`src/rtl/ddc_pkg.sv`:
```
// Shared constants, FSM state type and ring fill helper for the DDC buffer reader.
package ddc_pkg;

    localparam int DDC_RAM_DEPTH = 11520;
    localparam int DDC_RAM_AW    = 14;
    localparam int DDC_IQ_W      = 32;
    localparam int DDC_OBUF_DEPTH = 4;

    typedef enum logic [1:0] {
        IDLE  = 2'd0,
        ALIGN = 2'd1,
        WAIT  = 2'd2,
        READ  = 2'd3
    } ddc_rd_state_t;

    // Words available between read and write pointers on the non power-of-two ring.
    function automatic logic [14:0] ddc_fill(input logic [DDC_RAM_AW-1:0] waddr,
                                             input logic [DDC_RAM_AW-1:0] raddr);
        logic [14:0] w_w;
        logic [14:0] w_r;
        w_w = {1'b0, waddr};
        w_r = {1'b0, raddr};
        if (w_w >= w_r) begin
            ddc_fill = w_w - w_r;
        end else begin
            ddc_fill = w_w + 15'(DDC_RAM_DEPTH) - w_r;
        end
    endfunction

endpackage

```
`src/rtl/ddc_rd_obuf.sv`:
```
// 4-deep first-word-fall-through FIFO holding {last, I/Q} words ahead of the stream port.
module ddc_rd_obuf
    import ddc_pkg::*;
#(
    parameter int W = 33
)(
    input  logic         i_clk,
    input  logic         i_rst,
    input  logic         i_push,
    input  logic [W-1:0] i_din,
    input  logic         i_pop,
    output logic [W-1:0] o_head,
    output logic [2:0]   o_count
);

    logic [W-1:0] r_mem [DDC_OBUF_DEPTH];
    logic [1:0]   r_wptr;
    logic [1:0]   r_rptr;
    logic [2:0]   r_count;
    logic         w_do_pop;
    logic         w_do_push;

    assign w_do_pop  = i_pop && (r_count != 3'd0);
    assign w_do_push = i_push && ((r_count != 3'd4) || w_do_pop);
    assign o_head    = r_mem[r_rptr];
    assign o_count   = r_count;

    // Storage, pointers and occupancy; a simultaneous push and pop keeps the count.
    always_ff @(posedge i_clk) begin
        if (i_rst) begin
            r_wptr  <= 2'd0;
            r_rptr  <= 2'd0;
            r_count <= 3'd0;
            for (int i = 0; i < DDC_OBUF_DEPTH; i++) begin
                r_mem[i] <= '0;
            end
        end else begin
            if (w_do_push) begin
                r_mem[r_wptr] <= i_din;
                r_wptr        <= r_wptr + 2'd1;
            end
            if (w_do_pop) begin
                r_rptr <= r_rptr + 2'd1;
            end
            case ({w_do_push, w_do_pop})
                2'b10:   r_count <= r_count + 3'd1;
                2'b01:   r_count <= r_count - 3'd1;
                default: r_count <= r_count;
            endcase
        end
    end

endmodule

```
`src/rtl/ddc_buf_reader.sv`:
```
// Streams complete frames out of the DDC ring buffer as AXI-Stream.
// Overrun detection/resync is built only when DDC_BUF_READER_OVF_DET_EN is defined.
module ddc_buf_reader
    import ddc_pkg::*;
#(
    parameter int U_DLY     = 1,
    parameter int FRAME_LEN = 256,
    parameter int RD_LAT    = 2
)(
    input  logic                  lbs_clk,
    input  logic                  rst,
    input  logic                  enable,
    input  logic                  ovf_clr,
    input  logic [DDC_RAM_AW-1:0] ddc_conv_waddr,
    output logic [DDC_RAM_AW-1:0] lbs_addr,
    input  logic [DDC_IQ_W-1:0]   ddc_conv_data,
    output logic                  m_axis_tvalid,
    input  logic                  m_axis_tready,
    output logic [DDC_IQ_W-1:0]   m_axis_tdata,
    output logic                  m_axis_tlast,
    output logic                  busy,
    output logic                  ovf,
    output logic [15:0]           frame_cnt
);

    localparam logic [12:0]           LP_LAST_IDX  = 13'(FRAME_LEN - 1);
    localparam logic [14:0]           LP_FRAME_LEN = 15'(FRAME_LEN);
    localparam logic [DDC_RAM_AW-1:0] LP_RADDR_MAX = 14'(DDC_RAM_DEPTH - 1);

    generate
        if (FRAME_LEN < 1 || FRAME_LEN > 5760 || RD_LAT < 1 || RD_LAT > 3 || U_DLY < 0) begin : g_bad_cfg
            logic w_bad_cfg_unused;
            assign w_bad_cfg_unused = 1'b1;
        end
    endgenerate

    ddc_rd_state_t         r_state;
    ddc_rd_state_t         w_state_nxt;
    logic [DDC_RAM_AW-1:0] r_raddr;
    logic [12:0]           r_widx;
    logic [RD_LAT-1:0]     r_vld_pipe;
    logic [RD_LAT-1:0]     r_last_pipe;
    logic [15:0]           r_frame_cnt;
    logic [14:0]           w_fill;
    logic [2:0]            w_outstanding;
    logic [2:0]            w_buf_count;
    logic [DDC_IQ_W:0]     w_head;
    logic                  w_issue;
    logic                  w_ovr;
    logic                  w_pop;

    assign w_fill = ddc_fill(ddc_conv_waddr, r_raddr);

`ifdef DDC_BUF_READER_OVF_DET_EN
    localparam logic [14:0] LP_OVR_FILL = 15'(DDC_RAM_DEPTH - FRAME_LEN);
    logic r_ovf;

    assign w_ovr = (r_state == WAIT) && enable && (w_fill >= LP_OVR_FILL);
    assign ovf   = r_ovf;

    // Sticky overrun flag; a new overrun beats a clear in the same cycle.
    always_ff @(posedge lbs_clk) begin
        if (rst) begin
            r_ovf <= 1'b0;
        end else if (w_ovr) begin
            r_ovf <= 1'b1;
        end else if (ovf_clr) begin
            r_ovf <= 1'b0;
        end
    end
`else
    logic w_unused_ovf_clr;
    assign w_unused_ovf_clr = ovf_clr;
    assign w_ovr = 1'b0;
    assign ovf   = 1'b0;
`endif

    // Reads in flight plus buffered words are capped at the buffer depth.
    always_comb begin
        w_outstanding = 3'd0;
        for (int i = 0; i < RD_LAT; i++) begin
            w_outstanding = w_outstanding + {2'b00, r_vld_pipe[i]};
        end
        w_issue = (r_state == READ) &&
                  (({1'b0, w_outstanding} + {1'b0, w_buf_count}) < 4'd4);
    end

    // Next-state logic; READ ignores enable so frames are never cut short.
    always_comb begin
        w_state_nxt = r_state;
        case (r_state)
            IDLE: begin
                if (enable) w_state_nxt = ALIGN;
                else        w_state_nxt = IDLE;
            end
            ALIGN: w_state_nxt = WAIT;
            WAIT: begin
                if (!enable)                    w_state_nxt = IDLE;
                else if (w_ovr)                 w_state_nxt = WAIT;
                else if (w_fill >= LP_FRAME_LEN) w_state_nxt = READ;
                else                            w_state_nxt = WAIT;
            end
            READ: begin
                if (w_issue && (r_widx == LP_LAST_IDX)) w_state_nxt = WAIT;
                else                                    w_state_nxt = READ;
            end
            default: w_state_nxt = IDLE;
        endcase
    end

    // State register.
    always_ff @(posedge lbs_clk) begin
        if (rst) r_state <= IDLE;
        else     r_state <= w_state_nxt;
    end

    // Read pointer: snaps to the writer on align or resync, otherwise advances per read.
    always_ff @(posedge lbs_clk) begin
        if (rst) begin
            r_raddr <= '0;
            r_widx  <= 13'd0;
        end else begin
            if ((r_state == ALIGN) || w_ovr) begin
                r_raddr <= ddc_conv_waddr;
            end else if (w_issue) begin
                r_raddr <= (r_raddr == LP_RADDR_MAX) ? '0 : r_raddr + 14'd1;
            end
            if (w_issue) begin
                r_widx <= (r_widx == LP_LAST_IDX) ? 13'd0 : r_widx + 13'd1;
            end
        end
    end

    // Tracks issued reads and their last tag until the RAM data returns.
    always_ff @(posedge lbs_clk) begin
        if (rst) begin
            r_vld_pipe  <= '0;
            r_last_pipe <= '0;
        end else begin
            r_vld_pipe[0]  <= w_issue;
            r_last_pipe[0] <= w_issue && (r_widx == LP_LAST_IDX);
            for (int i = 1; i < RD_LAT; i++) begin
                r_vld_pipe[i]  <= r_vld_pipe[i-1];
                r_last_pipe[i] <= r_last_pipe[i-1];
            end
        end
    end

    ddc_rd_obuf #(.W(DDC_IQ_W + 1)) u_obuf (
        .i_clk   (lbs_clk),
        .i_rst   (rst),
        .i_push  (r_vld_pipe[RD_LAT-1]),
        .i_din   ({r_last_pipe[RD_LAT-1], ddc_conv_data}),
        .i_pop   (w_pop),
        .o_head  (w_head),
        .o_count (w_buf_count)
    );

    assign m_axis_tvalid = (w_buf_count != 3'd0);
    assign m_axis_tdata  = w_head[DDC_IQ_W-1:0];
    assign m_axis_tlast  = w_head[DDC_IQ_W];
    assign w_pop         = m_axis_tvalid && m_axis_tready;

    // Completed frames counter.
    always_ff @(posedge lbs_clk) begin
        if (rst) begin
            r_frame_cnt <= 16'd0;
        end else if (w_pop && w_head[DDC_IQ_W]) begin
            r_frame_cnt <= r_frame_cnt + 16'd1;
        end
    end

    assign frame_cnt = r_frame_cnt;
    assign lbs_addr  = r_raddr;
    assign busy      = (r_state != IDLE) || (w_buf_count != 3'd0) || (r_vld_pipe != '0);

endmodule

```
`config.mk`:
```
export PLATFORM = asap7
export DESIGN_NAME = ddc_buf_reader
export DESIGN_NICKNAME = d
export VERILOG_FILES = /design/src/rtl/ddc_pkg.sv /design/src/rtl/ddc_rd_obuf.sv /design/src/rtl/ddc_buf_reader.sv
export SDC_FILE = /design/constraint.sdc
export NUM_CORES = 1
export LEC_CHECK = 0
export BUFFER_PORTS_ARGS = -buffer_cell BUFx3_ASAP7_75t_R
export CORE_ASPECT_RATIO = 1.5
export CORE_MARGIN = 1
export CORE_UTILIZATION = 55
export CORNER = BC
export CTS_CLUSTER_DIAMETER = 25
export DETAILED_ROUTE_END_ITERATION = 12
export GPL_ROUTABILITY_DRIVEN = 0
export PLACE_DENSITY = 0.77
export SYNTH_ARGS = -nofsm -noshare
export SYNTH_HDL_FRONTEND = slang
export SYNTH_SLANG_ARGS = --single-unit
```
`constraint.sdc`:
```
# times in ps, capacitances in fF
create_clock -name lbs_clk -period 350 [get_ports lbs_clk]
set_input_delay 17.5 -clock lbs_clk [delete_from_list [all_inputs] [get_ports lbs_clk]]
set_output_delay 17.5 -clock lbs_clk [all_outputs]
set_load 5 [all_outputs]
```
==> results.sh <==
export IMPL_place_area_um2=158
export IMPL_final_cell_area_um2=176
export IMPL_worst_pin_slew_ps=182
export IMPL_grt_pass1_wl_mm=4.68
export IMPL_fillers=1317
export IMPL_rows=74
export IMPL_p_leak_nw=124
export IMPL_dpl_hpwl_mm=1.90
export IMPL_r2r_cells=9
export IMPL_wl_m3_mm=1.53
export IMPL_fin_nets=1429
export IMPL_regArea_um2=55.4
export IMPL_start_util_pct=55.7
export IMPL_crit_path_start_kind="flop"
export IMPL_path_buf_inv=2
export IMPL_path_common_cell="BUFx3"
export IMPL_power_total_mw=1.85
export IMPL_wl_m2_mm=1.03
export IMPL_stdcell_count=1531
export IMPL_seq_area_frac_synth_pct=37.3
export IMPL_ir_worst_vdd_uv=5520
export IMPL_slowest_delay_ps=60
export IMPL_avgSynthCellArea_um2=0.129
export IMPL_cts_resized_gates=0
export IMPL_postSynthCellCount=1147
export IMPL_fin_crit_ps=321
export IMPL_hold_slack_ps=2.74
export IMPL_maxSlewViolCount=0
export IMPL_hold_viol=0
export IMPL_cpMaxStageDelayCell="DFFHQNx2"
export IMPL_reg2reg_from="u_obuf.o_count[0]"
export IMPL_fin_tns_setup_ps=0
export IMPL_cts_tree="done"
export IMPL_synth_area_um2=148
export IMPL_clock_path_buffers=2
export IMPL_clk_pin_slew_worst_paths_ps=14
export IMPL_drc=0
export IMPL_hp_start="rst"
export IMPL_final_common_cell="DFFHQNx1"
export IMPL_grt_util_all_layers_pct=10.3
export IMPL_maxCapViolations=0
export IMPL_crit_family="compound AO/OA/AOI/OAI gates"
export IMPL_multi_input_comb_area_um2=81.7
export IMPL_fp_dieH_um=22.1
export IMPL_min_path_cells=3
export IMPL_wl_per_cell_um=1.86
export IMPL_first_global_vias=10100
export IMPL_yosys_area_top_type_share_pct=37.3
export IMPL_ys_ff_latch=190
export IMPL_cts_sinks=190
export IMPL_diodes=0
export IMPL_ys_types=40
export IMPL_port_buffers=114
export IMPL_fp_dieW_um=15.4
export IMPL_grt_max_degree=67
export IMPL_place_worst_setup_slack_ps=27.0
export IMPL_num_io_pins=117
export IMPL_syn2layout_area_growth_pct=18.9
export IMPL_drive_gt1_share_pct=47.9
export IMPL_crit_chain="BUFx3, OA211x2, AO21x1, BUFx3"
export IMPL_layout_common_cells="DFFHQNx1 (189), BUFx2 (161), OAI21x1 (142)"
export IMPL_numCtsBuffers=17
export IMPL_crit_type="reg -> out"
export IMPL_max_freq_mhz=3120
export IMPL_yosys_warnings=1
export IMPL_powerDensity_nw_per_um2=10500
export IMPL_synthArstFlopShare_pct=0
export IMPL_final_antenna_net_count=0
export IMPL_maxSlewHeadroom_pct=43.1
export IMPL_cp_arrival_ps=303
export IMPL_synth_top_area_cell="DFFHQNx1"
export IMPL_worst_path_stages=4
export IMPL_first_pass_iters=4
export IMPL_rsz0062_at_grt="false"
export IMPL_hold_class="in -> reg"
export IMPL_clock_latency_ps=64
export IMPL_postLayoutCoreUtil_pct=66.2
export IMPL_drtIter0Drc=217
export IMPL_placedCellCount=1340
export IMPL_root_buffer="BUFx4"
export IMPL_htree_levels=4
export IMPL_setup_worst_path_end_class="output port"
export IMPL_finalSetupViolations=0
export IMPL_ys_top_cells_by_area="DFFHQNx1 (37%), OAI21x1 (11%), OA21x2 (8.0%)"
export IMPL_wl_m4_um=191
export IMPL_die_area_um2=341
export IMPL_crit_fanout=66
export IMPL_outcome="complete, no violations"
export IMPL_synth_main_ff_cell="DFFHQNx1"
export IMPL_vias=10800
export IMPL_grt_overflow_total=0
export IMPL_cp_required_ps=333
export IMPL_core_um2=266
export IMPL_vias_per_cell=7.03
export IMPL_wirelength_mm=2.84
export IMPL_syn_nets=1205
export IMPL_setup_slack_ps=29.4
export IMPL_timing_final_crit_share_pct=91.6
export IMPL_fin_skew_ps=3.75
-- metal layers --
metal	vias to the layer above	track usage, %	share of wire [%]
M7	-	0	0
M6	0	0	0
M5	0	3.11	3.1
M4	83	2.41	6.7
M3	465	23.2	54
M2	5856	21.0	36
M1	4364	-	-
-- timing repair --
| action | 4_1_cts | 5_1_grt |
|---|---|---|
| setup endpoints to repair | 0 | 0 |
| hold buffers | 155 | 5 |
| setup buffers | 0 | 0 |
| hold endpoints to repair | 149 | 5 |
-- where the power goes --
group	leakage, nW	internal (mW)	switching [mW]
logic	86.6	0.127	0.115
clock network	5.69	0.447	0.325
registers	31.4	0.827	0.0105
total	124	1.40	0.450
-- cell type report --
cell class,count,share of cell area [%]
tap,148,2.45
multi-input combinational,768,46.3
sequential,190,31.4
tie,1,0.0248
clock inverter,7,0.620
clock buffer,24,3.03
inverter,94,2.36
timing repair buffer,299,13.7
-- worst min-delay path, stage by stage --
cell     delay, ps
BUFx3           30
OAI21x1         11
OA21x2          12
-- synthesized netlist by cell type (2+ instances only) --
cell type / count
DFFHQNx1: 190
OAI21x1: 142
OA21x2: 117
INVx1: 93
NAND2x1: 92
BUFx2: 90
OA211x2: 75
AO21x1: 61
OR2x2: 51
AND3x1: 35
AND2x2: 30
NOR2x1: 30
OR3x1: 27
XNOR2x2: 20
XOR2x2: 19
AO32x1: 13
AND4x1: 9
OR4x1: 9
FAx1: 7
AO221x1: 6
MAJx2: 5
OR5x1: 4
AO211x2: 3
BUFx4f: 2
BUFx6f: 2
-- logic make-up after synthesis --
family                     Yosys count  share of synthesized area [%]
and+or+nand+nor                    292                           17.8
AOI/OAI and AO/OA                  424                           31.6
other                                1                         0.0295
xor gates and xnor gates            40                           4.33
DFF                                190                           37.3
adders and majority gates           12                           1.41
buffers and inverters              188                           7.56
-- worst paths after layout --
path | to | slack (ps)
worst max-delay path | m_axis_tdata[3] | 29
worst min-delay path | u_obuf.r_mem[2][26] | 3
worst max register to register | r_widx[11] | 30
worst min register to register | r_last_pipe[1] | 31
-- sequential cells by signal, indices dropped and copies added, names as in the netlist, named ones only --
register        count
lbs_addr           14
r_last_pipe         2
frame_cnt          16
u_obuf.o_count      3
r_state             2
r_widx             13
u_obuf.r_mem      132
u_obuf.r_wptr       2
r_vld_pipe          2
u_obuf.r_rptr       2
(Power assumes the default switching activity.)
